$ cat config.mk
export PLATFORM = asap7
export DESIGN_NAME = ps_bigreg_collector
export DESIGN_NICKNAME = d
export VERILOG_FILES = /design/src/rtl/ps_bigreg_collector.sv
export SDC_FILE = /design/constraint.sdc
export NUM_CORES = 1
export LEC_CHECK = 0
export BUFFER_PORTS_ARGS = -buffer_cell BUFx4_ASAP7_75t_R
export CAP_MARGIN = 10
export CORE_UTILIZATION = 55
export CORNER = TC
export CTS_BUF_LIST = BUFx2_ASAP7_75t_R
export DETAILED_ROUTE_END_ITERATION = 8
export PLACE_DENSITY = 0.75
export SYNTH_ARGS = -nofsm -noshare
export SYNTH_HDL_FRONTEND = slang
export SYNTH_SLANG_ARGS = --single-unit
$ cat constraint.sdc
# times in ps, capacitances in fF
create_clock -name clk -period 460 [get_ports clk]
set_input_delay 69 -clock clk [delete_from_list [all_inputs] [get_ports clk]]
set_output_delay 69 -clock clk [all_outputs]
set_load 3 [all_outputs]
$ cat src/rtl/ps_bigreg_collector.sv
// PS_BIGREG collector: assembles SAMPLES mem-map words into one wide register,
// commits it on a VALID_ID write into a small FIFO read by RTL consumers.
module ps_bigreg_collector #(
   parameter int unsigned MEM_SIZE     = 256,
   parameter int unsigned WORD_WIDTH   = 16,
   parameter int unsigned BIGREG_WIDTH = 256,
   parameter int unsigned BASE_ID      = 33,
   parameter int unsigned DEPTH        = 4,
   parameter int unsigned STRICT       = 1,
   localparam int unsigned IDW         = $clog2(MEM_SIZE),
   localparam int unsigned SAMPLES     = BIGREG_WIDTH / WORD_WIDTH,
   localparam int unsigned VALID_ID    = BASE_ID + SAMPLES,
   localparam int unsigned CW          = $clog2(DEPTH + 1)
) (
   input  logic                    clk,
   input  logic                    rst_n,
   input  logic                    wr_en,
   input  logic [IDW-1:0]          wr_id,
   input  logic [WORD_WIDTH-1:0]   wr_data,
   output logic                    wr_resp_valid,
   output logic [1:0]              wr_resp,
   output logic [SAMPLES:0]        fresh,
   output logic [BIGREG_WIDTH-1:0] bigreg_data,
   output logic                    bigreg_valid,
   input  logic                    bigreg_ready,
   output logic [CW-1:0]           pending,
   output logic [7:0]              reject_cnt
);

   localparam int unsigned PW        = (DEPTH > 1) ? $clog2(DEPTH) : 1;
   localparam logic [1:0]  RESP_OKAY = 2'b00;
   localparam logic [1:0]  RESP_SLV  = 2'b10;

   if ((BIGREG_WIDTH % WORD_WIDTH) != 0) begin : g_err_width
      $error("BIGREG_WIDTH must be a multiple of WORD_WIDTH");
   end
   if (VALID_ID >= MEM_SIZE) begin : g_err_range
      $error("VALID_ID falls outside the mem-map");
   end

   logic [BIGREG_WIDTH-1:0] r_staging;
   logic [SAMPLES:0]        r_fresh;
   logic [BIGREG_WIDTH-1:0] r_mem [DEPTH];
   logic [PW-1:0]           r_wr_ptr;
   logic [PW-1:0]           r_rd_ptr;
   logic [CW-1:0]           r_count;
   logic                    r_resp_valid;
   logic [1:0]              r_resp;
   logic [7:0]              r_reject_cnt;

   logic           w_word_hit;
   logic           w_commit;
   logic [IDW-1:0] w_idx;
   logic           w_all_fresh;
   logic           w_pop;
   logic           w_full;
   logic           w_accept;
   logic           w_reject;

   // Pointer advance with wrap at DEPTH (DEPTH need not be a power of two)
   function automatic logic [PW-1:0] f_ptr_inc(input logic [PW-1:0] p);
      return (p == PW'(DEPTH - 1)) ? '0 : p + PW'(1);
   endfunction

   // Decode and commit decision, all against pre-edge state
   always_comb begin
      w_word_hit  = wr_en && (wr_id >= IDW'(BASE_ID)) && (wr_id < IDW'(VALID_ID));
      w_commit    = wr_en && (wr_id == IDW'(VALID_ID));
      w_idx       = wr_id - IDW'(BASE_ID);
      w_all_fresh = &r_fresh[SAMPLES-1:0];
      w_pop       = (r_count != '0) && bigreg_ready;
      w_full      = (r_count == CW'(DEPTH));
      w_accept    = w_commit && ((STRICT == 0) || w_all_fresh) && (!w_full || w_pop);
      w_reject    = w_commit && !w_accept;
   end

   always_ff @(posedge clk or negedge rst_n) begin
      if (!rst_n) begin
         r_staging <= '0;
      end else begin
         for (int k = 0; k < int'(SAMPLES); k++) begin
            if (w_word_hit && (w_idx == IDW'(k))) begin
               r_staging[k*WORD_WIDTH +: WORD_WIDTH] <= wr_data;
            end
         end
      end
   end

   // Word bits track staging; the top bit flags the cycle after an accepted commit
   always_ff @(posedge clk or negedge rst_n) begin
      if (!rst_n) begin
         r_fresh <= '0;
      end else if (w_accept) begin
         r_fresh <= {1'b1, {SAMPLES{1'b0}}};
      end else begin
         r_fresh[SAMPLES] <= 1'b0;
         for (int k = 0; k < int'(SAMPLES); k++) begin
            if (w_word_hit && (w_idx == IDW'(k))) begin
               r_fresh[k] <= 1'b1;
            end
         end
      end
   end

   always_ff @(posedge clk or negedge rst_n) begin
      if (!rst_n) begin
         for (int d = 0; d < int'(DEPTH); d++) begin
            r_mem[d] <= '0;
         end
         r_wr_ptr <= '0;
         r_rd_ptr <= '0;
         r_count  <= '0;
      end else begin
         if (w_accept) begin
            r_mem[r_wr_ptr] <= r_staging;
            r_wr_ptr        <= f_ptr_inc(r_wr_ptr);
         end
         if (w_pop) begin
            r_rd_ptr <= f_ptr_inc(r_rd_ptr);
         end
         case ({w_accept, w_pop})
            2'b10:   r_count <= r_count + CW'(1);
            2'b01:   r_count <= r_count - CW'(1);
            default: r_count <= r_count;
         endcase
      end
   end

   // Response strobe one cycle after any in-range write; code holds between strobes
   always_ff @(posedge clk or negedge rst_n) begin
      if (!rst_n) begin
         r_resp_valid <= 1'b0;
         r_resp       <= RESP_OKAY;
         r_reject_cnt <= '0;
      end else begin
         r_resp_valid <= w_word_hit || w_commit;
         if (w_reject) begin
            r_resp <= RESP_SLV;
         end else if (w_word_hit || w_accept) begin
            r_resp <= RESP_OKAY;
         end
         if (w_reject && (r_reject_cnt != 8'hFF)) begin
            r_reject_cnt <= r_reject_cnt + 8'd1;
         end
      end
   end

   assign wr_resp_valid = r_resp_valid;
   assign wr_resp       = r_resp;
   assign fresh         = r_fresh;
   assign bigreg_data   = r_mem[r_rd_ptr];
   assign bigreg_valid  = (r_count != '0);
   assign pending       = r_count;
   assign reject_cnt    = r_reject_cnt;

endmodule

==> results.toml, run 1 <==
[yosys]
syn_inst = 5536
ys.flop_type = "DFFASRHQNx1"
post_synth.cell_area_avg_sq_um = 0.167
ys_seq_elements = 1314
synth_largest_area_cell = "DFFASRHQNx1"
synth_cell_types = 30
ys_async_sr_fraction = 1.00
synth_top_area_frac = 0.540
yosysWarnings = 1
synth.area.top_cells = "DFFASRHQNx1 54%, AOI22x1 16%, AO21x1 5.8%"
seq_area_frac_synth = 0.540
syn_area_sq_um = 922

[clocking]
cts-buffers-inserted = 220
h-tree-depth = 4
clk_latency_ps = 174
cts_tree = "done"
clock_sinks = 1314
ctsLongestPathBuffers = 3
cts-root-buf = "BUFx2"
clkTransAtPathRegs_ps = 25

[sta]
fin_crit_ps = 537
finalClockSkew_ps = 20.0
worstMarginPinSlew_ps = 431
hold_ws_ps = 24.8
fin_crit_sh = 1.17
timing.final.ws_setup_ps = -76.9
setup_viol = 261
maxClockFrequency_mhz = 1860
hold_viol = 0
maxSlewHeadroom = -0.348
final_max_slew_viol_count = 140
rsz0062_at_grt = "yes"

[worst_setup_path]
cp-start-kind = "flop"
critPathTopFamily = "buffers and inverters"
cp-end-kind = "primary output"
path_buf_inv = 4
path_class = "flop to primary output"
worstPathCellList = "BUFx3 > BUFx16f > BUFx24 > AO21x1 > BUFx4"
max_stage_delay_ps = 68
reg2reg_slack_ps = -4
path_max_fanout = 43
crit_arrival_ps = 468
slowest_stage = "DFFASRHQNx1"
required_ps = 391

[placed_design]
gp_congestion = 0.575
io_buffers = 314
dp_hpwl_mm = 13.1
post_dp_cell_area_sq_um = 978
pre_cts_ws_ps = 24.4

[global_routing]
grt_use_total = 0.145
grt_pass1_vias = 54587
grt_start_max_net_pins = 144
overflow = 0
grt_pass1_wl_mm = 33.6

[floorplan]
die-area_sq_mm = 0.00185
die_h_microns = 43.0
io_pins = 316
core_area_sq_mm = 0.00167
num_rows = 151
die_w_microns = 43.0
initial_core_util = 0.554

[detailed_routing]
drc_errors = 0
wl_mm = 23.8
avgViaCountPerCell = 8.43
first_pass_iters = 5
post_drt_wl_per_cell_microns = 3.13
drt_iter0_drc = 1929
ant_nets = 0
num_vias = 64077

[run_status]
violations = "slew limit, setup timing"
outcome = "complete, but fails checks"

[pwr]
power.total_uw = 10300
p_per_area_mw_per_mm2 = 9730
max-vdd-ir-drop_uv = 4010
power_leakage_uw = 0.844

[finish]
fin_nets = 7129
final_area_sq_mm = 0.00105
drive_gt1_frac = 0.231
syn_to_final_growth_pct = 14.3
diodes = 0

[worst_hold_path]
hp-class = "input pin to flop"

[flow_run]
max-cap-violations = 0
[worst paths after layout]
check / from / endpoint / cells past startpoint
max: r_rd_ptr[1] / bigreg_data[156] / 5
min: wr_data[12] / r_staging[236] / 4
max reg2reg: fresh[8] / r_mem[473] / 8
min reg2reg: r_mem[936] / r_mem[936] / 1
max in group asynchronous: rst_n / r_mem[864] / 9
min in group asynchronous: rst_n / r_staging[209] / 7
[cell usage in the layout (no fill, tap or decap), types with 59 or more instances in the layout]
| master | count |
|---|---|
| BUFx6f | 258 |
| NOR2x1 | 366 |
| BUFx2 | 400 |
| AO21x2 | 59 |
| BUFx3 | 79 |
| TIEHIx1 | 1314 |
| INVx1 | 552 |
| OA211x2 | 257 |
| BUFx12f | 73 |
| AOI22x1 | 1024 |
| DFFASRHQNx1 | 1314 |
| AO21x1 | 552 |
| NAND2x1 | 384 |
| BUFx4 | 166 |
| OA21x2 | 173 |
[stage by stage]
step           instances   util  setup TNS [ps]
2_1_floorplan       6849      -               0
3_3_place_gp        7009  0.587               0
3_5_place_dp        7009  0.587               0
4_1_cts             7499  0.616          -17921
5_1_grt             7605  0.632          -25054
6_report            7605  0.632          -15190
[metal layers]
layer | track usage | share of wire | routed length, microns | vias to the layer above
M7 | 0 | 0.00013 | 3 | -
M6 | 0 | 0.00050 | 12 | 4
M5 | 0.0263 | 0.022 | 523 | 14
M4 | 0.0510 | 0.18 | 4220 | 570
M3 | 0.289 | 0.49 | 11700 | 6375
M2 | 0.354 | 0.31 | 7350 | 36436
M1 | - | - | - | 20678
[worst register-to-register path, delay by kind of cell, from the launching register on]
family	cells	stage delay [ps]
and+or+nand+nor	5	231
DFF	1	70
AOI/OAI and AO/OA	1	68
buffers and inverters	2	64
[cells in the mapped netlist (4+ instances only)]
master       number
OR3x1            11
AND2x2            4
AO21x1          611
AND3x1            9
OA211x2         257
BUFx6f           17
BUFx4f           86
INVx1           553
BUFx12f          69
AOI22x1        1024
BUFx3            32
BUFx2           531
NAND2x1         424
NOR2x1          367
DFFASRHQNx1    1314
OR4x1            10
XNOR2x2          11
OR2x2             9
OA21x2          173
AOI21x1          11
OR5x1             4
[power breakdown]
part | total [uW] | switching (uW) | internal (uW)
registers | 3070 | 112 | 2960
logic | 5260 | 2500 | 2760
clock network | 1920 | 1240 | 683
[cells by family after synthesis]
| family | after synthesis | share of synthesized area |
|---|---|---|
| AOI/OAI and AO/OA | 2078 | 0.273 |
| xor gates and xnor gates | 12 | 0.00209 |
| buffers and inverters | 1288 | 0.104 |
| DFF | 1314 | 0.540 |
| other | 2 | 0.0000948 |
| and+or+nand+nor | 842 | 0.0803 |
[cell type report]
cell class                 count  area [sq um]
tie                         1315          57.5
tap                          378          11.0
sequential                  1314           498
clock buffer                 301          21.9
timing repair inverter         2         0.277
fill                        8086           613
clock inverter                47          3.57
timing repair buffer         763           106
multi-input combinational   2932           331
inverter                     553          24.4
[state kept, by name (all words and copies together) (netlist names)]
| register | flops |
|---|---|
| r_mem | 1024 |
| r_staging | 256 |
| r_wr_ptr | 2 |
| pending | 3 |
| reject_cnt | 8 |
| wr_resp | 1 |
| r_rd_ptr | 2 |
| fresh | 17 |
| wr_resp_valid | 1 |
[repair_timing]
item	in CTS	in global routing
hold buffers	78	22
endpoints found under the setup margin	256	400
setup buffers	15	29
hold endpoints to repair	1339	100
pin swaps	23	60
gates cloned	49	56
Power figures use the tool's default switching activity.
==> inputs of run 2 (changes only) <==
==> constraint.sdc (replaced) <==
# times in ps, capacitances in fF
create_clock -name clk -period 560 [get_ports clk]
set_input_delay 84 -clock clk [delete_from_list [all_inputs] [get_ports clk]]
set_output_delay 84 -clock clk [all_outputs]
set_load 3 [all_outputs]
==> results.toml, run 2 (synthesized netlist as in run 1, its figures left out) <==
[finish]
drive_gt1_frac = 0.206
final_area_sq_mm = 0.00102
max_flop_register = "r_mem"
layout_common_cells = "1,314 x DFFASRHQNx1, 1,314 x TIEHIx1, 1,024 x AOI22x1"
diodes = 0
largest_reg_flops = 1024
n_fill_cell = 8215
fin_nets = 6925
syn_to_final_growth_pct = 10.5

[detailed_routing]
post_drt_wl_per_cell_microns = 3.09
num_vias = 62729
drc_errors = 0
wl_m4_mm = 3.94
ant_nets = 0
route.m3.wl_mm = 11.3
top_layer_used = "M7"
avgViaCountPerCell = 8.46
wl_m2_mm = 7.14
first_pass_iters = 6
drt_iter0_drc = 1647
wl_mm = 22.9

[sta]
finalClockSkew_ps = 16.5
maxSlewHeadroom = -0.567
fin_crit_ps = 596
timing.final.ws_setup_ps = -35.9
final_max_slew_viol_count = 290
rsz0062_at_grt = "yes"
worstMarginPinSlew_ps = 501
setup_viol = 120
fin_crit_sh = 1.06
hold_viol = 0
maxClockFrequency_mhz = 1680

[floorplan]
die_h_microns = 43.0
die-area_sq_mm = 0.00185
core_area_sq_mm = 0.00167
die_w_microns = 43.0
initial_core_util = 0.554
io_pins = 316
num_rows = 151

[flow_run]
max-cap-violations = 0

[run_status]
violations = "slew limit, setup timing"
outcome = "complete, but fails checks"

[pwr]
p_per_area_mw_per_mm2 = 7610
clkPwrFrac = 0.207
p_sw_frac = 0.385
power_leakage_uw = 0.780
switchingPower_uw = 2980
p_seq_frac = 0.325
combPwrFrac = 0.467
max-vdd-ir-drop_uv = 4680
p_int_uw = 4770
power.total_uw = 7760

[placed_design]
pre_cts_ws_ps = 66.9
post_dp_cell_area_sq_um = 969
gp_congestion = 0.571
dp_hpwl_mm = 12.3
io_buffers = 314

[global_routing]
grt_pass1_vias = 53709
overflow = 0
grt_pass1_wl_mm = 33.1
grt_start_max_net_pins = 180
grt_use_total = 0.143

[clocking]
h-tree-depth = 4
clock_sinks = 1314
cts-root-buf = "BUFx2"
clkTransAtPathRegs_ps = 29
clk_latency_ps = 169
ctsLongestPathBuffers = 3
cts-buffers-inserted = 221
cts_tree = "done"

[worst_setup_path]
worstRegToRegCells = 7
required_ps = 693
cp-start-kind = "flop"
r2r-end = "r_mem[990]"
path_max_fanout = 80
path_class = "flop to flop"
cp-end-kind = "flop"
reg2reg_slack_ps = -36
worstReg2RegStart = "fresh[7]"
crit_arrival_ps = 729

[worst_hold_path]
hp-class = "input pin to asynchronous set/reset pin"
## run 2: critical path, cell delays in order (launching register included)
cell	delay [ps]
DFFASRHQNx1	73
OR4x1	42
OR5x1	56
OR3x1	56
OR3x1	67
OR3x1	55
BUFx10	40
AOI22x1	50
## run 2: power by group through the flow
stage               sequential, uW  clock, uW  combinational (uW)
finish                        2520       1610                3630
CTS                           2520       1610                3400
global route                  2520       1720                3760
global placement              2600          0                3170
floorplan                     2520          0                2320
detailed placement            2600          0                3180
## run 2: worst max path at each step
| stage | start | end | slack [ps] | cells after the start |
|---|---|---|---|---|
| floorplan | fresh[7] | r_mem[527] | 157 | 11 |
| global placement | fresh[7] | r_mem[71] | 69 | 8 |
| detailed placement | fresh[7] | r_mem[64] | 67 | 8 |
| CTS | r_rd_ptr[0] | bigreg_data[100] | -3 | 7 |
| global route | r_rd_ptr[0] | bigreg_data[218] | -57 | 6 |
| finish | fresh[7] | r_mem[990] | -36 | 7 |
## run 2: what timing repair did
action                                  CTS  global route
setup endpoints to repair               247           254
hold buffers                             57            10
endpoints found under the hold margin  1007            42
pin swaps                                 9            36
setup buffers                             8             3
gates cloned                             16            24
## run 2: metrics by stage
stage | utilization | hold WS, ps | TNS, ps | std cells
2_1_floorplan | - | 57.8 | 0 | 6849
3_3_place_gp | 0.581 | 59.8 | 0 | 6934
3_5_place_dp | 0.581 | 59.6 | 0 | 6934
4_1_cts | 0.605 | 0.383 | -13.1 | 7382
5_1_grt | 0.611 | 2.44 | -7242 | 7419
6_report | 0.611 | 26.7 | -1634 | 7419
## run 2: layout make-up
class / instances / area, sq um / area share
Tap cell: 378 / 11.0 / 0.0108
Tie cell: 1315 / 57.5 / 0.0564
Timing Repair inverter: 3 / 0.292 / 0.000286
Clock buffer: 313 / 22.8 / 0.0224
Multi-Input combinational cell: 2932 / 331 / 0.325
Clock inverter: 54 / 3.70 / 0.00363
Timing Repair Buffer: 557 / 69.9 / 0.0686
Sequential cell: 1314 / 498 / 0.489
Inverter: 553 / 24.3 / 0.0238
## run 2: routing by layer
layer  up-vias  GRT usage
M4         550     0.0448
M2       35779      0.351
M3        6104      0.288
M1       20288          -
M6           2   0.000133
M5           6     0.0252
M7           -   0.000388
==> inputs of run 3 (changes only) <==
--- a/config.mk
+++ b/config.mk
@@ -7,11 +7,12 @@
 export LEC_CHECK = 0
 export BUFFER_PORTS_ARGS = -buffer_cell BUFx4_ASAP7_75t_R
 export CAP_MARGIN = 10
-export CORE_UTILIZATION = 55
+export CORE_UTILIZATION = 51
 export CORNER = TC
 export CTS_BUF_LIST = BUFx2_ASAP7_75t_R
 export DETAILED_ROUTE_END_ITERATION = 8
-export PLACE_DENSITY = 0.75
+export PLACE_DENSITY = 0.7
+export RECOVER_POWER = 25
 export SYNTH_ARGS = -nofsm -noshare
 export SYNTH_HDL_FRONTEND = slang
 export SYNTH_SLANG_ARGS = --single-unit
==> results.toml, run 3 (synthesized netlist as in run 1, its figures left out) <==
[global_routing]
grt_pass1_wl_mm = 32.8
grt_pass1_vias = 52984
overflow = 0
grt_start_max_net_pins = 134
grt_use_total = 0.131

[worst_setup_path]
worstReg2RegStart = "fresh[8]"
cp-start-kind = "flop"
cp-end-kind = "primary output"
path_max_fanout = 55
required_ps = 476
r2r-end = "r_mem[115]"
path_class = "flop to primary output"
crit_arrival_ps = 496
reg2reg_slack_ps = -15
worstRegToRegCells = 7

[sta]
rsz0062_at_grt = "yes"
fin_crit_ps = 580
finalClockSkew_ps = 18.2
worstMarginPinSlew_ps = 705
fin_crit_sh = 1.04
maxSlewHeadroom = -1.20
tns_ps = -400
final_max_slew_viol_count = 968
maxClockFrequency_mhz = 1720
setup_viol = 39
timing.final.ws_setup_ps = -20.3
hold_viol = 0

[detailed_routing]
num_vias = 63790
wl_m2_mm = 7.78
first_pass_iters = 6
avgViaCountPerCell = 8.46
top_layer_used = "M6"
wl_mm = 24.1
ant_nets = 0
drt_iter0_drc = 1682
wl_m4_mm = 3.89
post_drt_wl_per_cell_microns = 3.19
route.m3.wl_mm = 11.9
drc_errors = 0

[clocking]
clkTransAtPathRegs_ps = 24
clk_latency_ps = 169
cts-buffers-inserted = 222
ctsLongestPathBuffers = 3
clock_sinks = 1314
h-tree-depth = 4
cts-root-buf = "BUFx2"
cts_tree = "done"

[worst_hold_path]
hold_start = "wr_data[13]"
hold_path_depth = 6
hp-class = "input pin to flop"
min_to = "r_staging[141]"

[floorplan]
num_rows = 157
io_pins = 316
initial_core_util = 0.512
core_area_sq_mm = 0.00180
die_h_microns = 44.5
die-area_sq_mm = 0.00198
die_w_microns = 44.5

[finish]
diodes = 0
drive_gt1_frac = 0.224
syn_to_final_growth_pct = 13.0
layout_common_cells = "1,314 x DFFASRHQNx1, 1,314 x TIEHIx1, 1,024 x AOI22x1"
largest_reg_flops = 1024
max_flop_register = "r_mem"
post-route-util = 0.578
fin_nets = 7052
n_fill_cell = 8837

[run_status]
violations = "capacitance limit, slew limit, setup timing"
outcome = "complete, but fails checks"

[pwr]
max-vdd-ir-drop_uv = 4080
p_per_area_mw_per_mm2 = 7960
power_leakage_uw = 0.817

[placed_design]
dp_hpwl_mm = 12.9
io_buffers = 314
gp_congestion = 0.566

[flow_run]
max-cap-violations = 4
## run 3: cell count changes in the layout (fill, tap and decap cells not counted), sizes merged
cell,change
INV,-36
BUF,+139
CKINVDC,+1
## run 3: final cells by class
cell class	count	area [sq um]	share of cell area
sequential	1314	498	0.478
multi-input combinational	2932	333	0.319
timing repair buffer	684	92.4	0.0887
tie	1315	57.5	0.0552
inverter	553	24.6	0.0236
clock buffer	325	23.7	0.0227
tap	393	11.5	0.0110
clock inverter	20	1.33	0.00127
timing repair inverter	2	0.262	0.000252
## run 3: worst max-delay path, cell delays in order, from the launching register on
cell,delay [ps]
DFFASRHQNx1,75
BUFx12,39
BUFx6f,28
BUFx24,29
NAND2x1,35
OA211x2,32
AO21x1,16
BUFx4,26
## run 3: power breakdown
part / switching [uW] / leakage, uW / internal, uW
clock network: 987 / 0.0235 / 582
logic: 2030 / 0.522 / 2160
registers: 93.3 / 0.272 / 2440
total: 3110 / 0.817 / 5180
## run 3: worst max-delay path by stage
| stage | start | endpoint | slack (ps) | cells past startpoint |
|---|---|---|---|---|
| 3_3_place_gp | wr_id[7] | r_mem[46] | 69 | 8 |
| 5_1_grt | r_rd_ptr[0] | bigreg_data[207] | -61 | 7 |
| 2_1_floorplan | fresh[7] | r_mem[527] | 157 | 11 |
| 6_report | r_rd_ptr[0] | bigreg_data[211] | -20 | 7 |
| 3_5_place_dp | wr_id[7] | r_mem[43] | 60 | 8 |
| 4_1_cts | r_rd_ptr[0] | bigreg_data[239] | -9 | 6 |
## run 3: per-layer routing
metal  up-vias  global-route usage
M1       20519                   -
M2       36799               0.324
M3        5883               0.263
M4         583              0.0386
M5           6              0.0239
M6           0                   0
M7           -                   0
## run 3: through the flow
step / total power, uW / instances / area (sq um) / hold WS, ps / setup WS (ps)
3_3_place_gp: 5780 / 6982 / 972 / 59.5 / 69.5
5_1_grt: 8540 / 7538 / 1040 / 1.99 / -61.0
3_5_place_dp: 5790 / 6982 / 972 / 59.6 / 60.2
4_1_cts: 7340 / 7401 / 1000 / 1.35 / -8.80
6_report: 8290 / 7538 / 1040 / 32.5 / -20.3
2_1_floorplan: 4840 / 6849 / 980 / 57.8 / 157
## run 3: timing repair
| action | in CTS | in global routing |
|---|---|---|
| setup buffers | 2 | 45 |
| setup endpoints to repair | 245 | 246 |
| pin swaps | 7 | 52 |
| hold buffers | 71 | 7 |
| cloned | 1 | 85 |
| hold endpoints to repair | 448 | 7 |
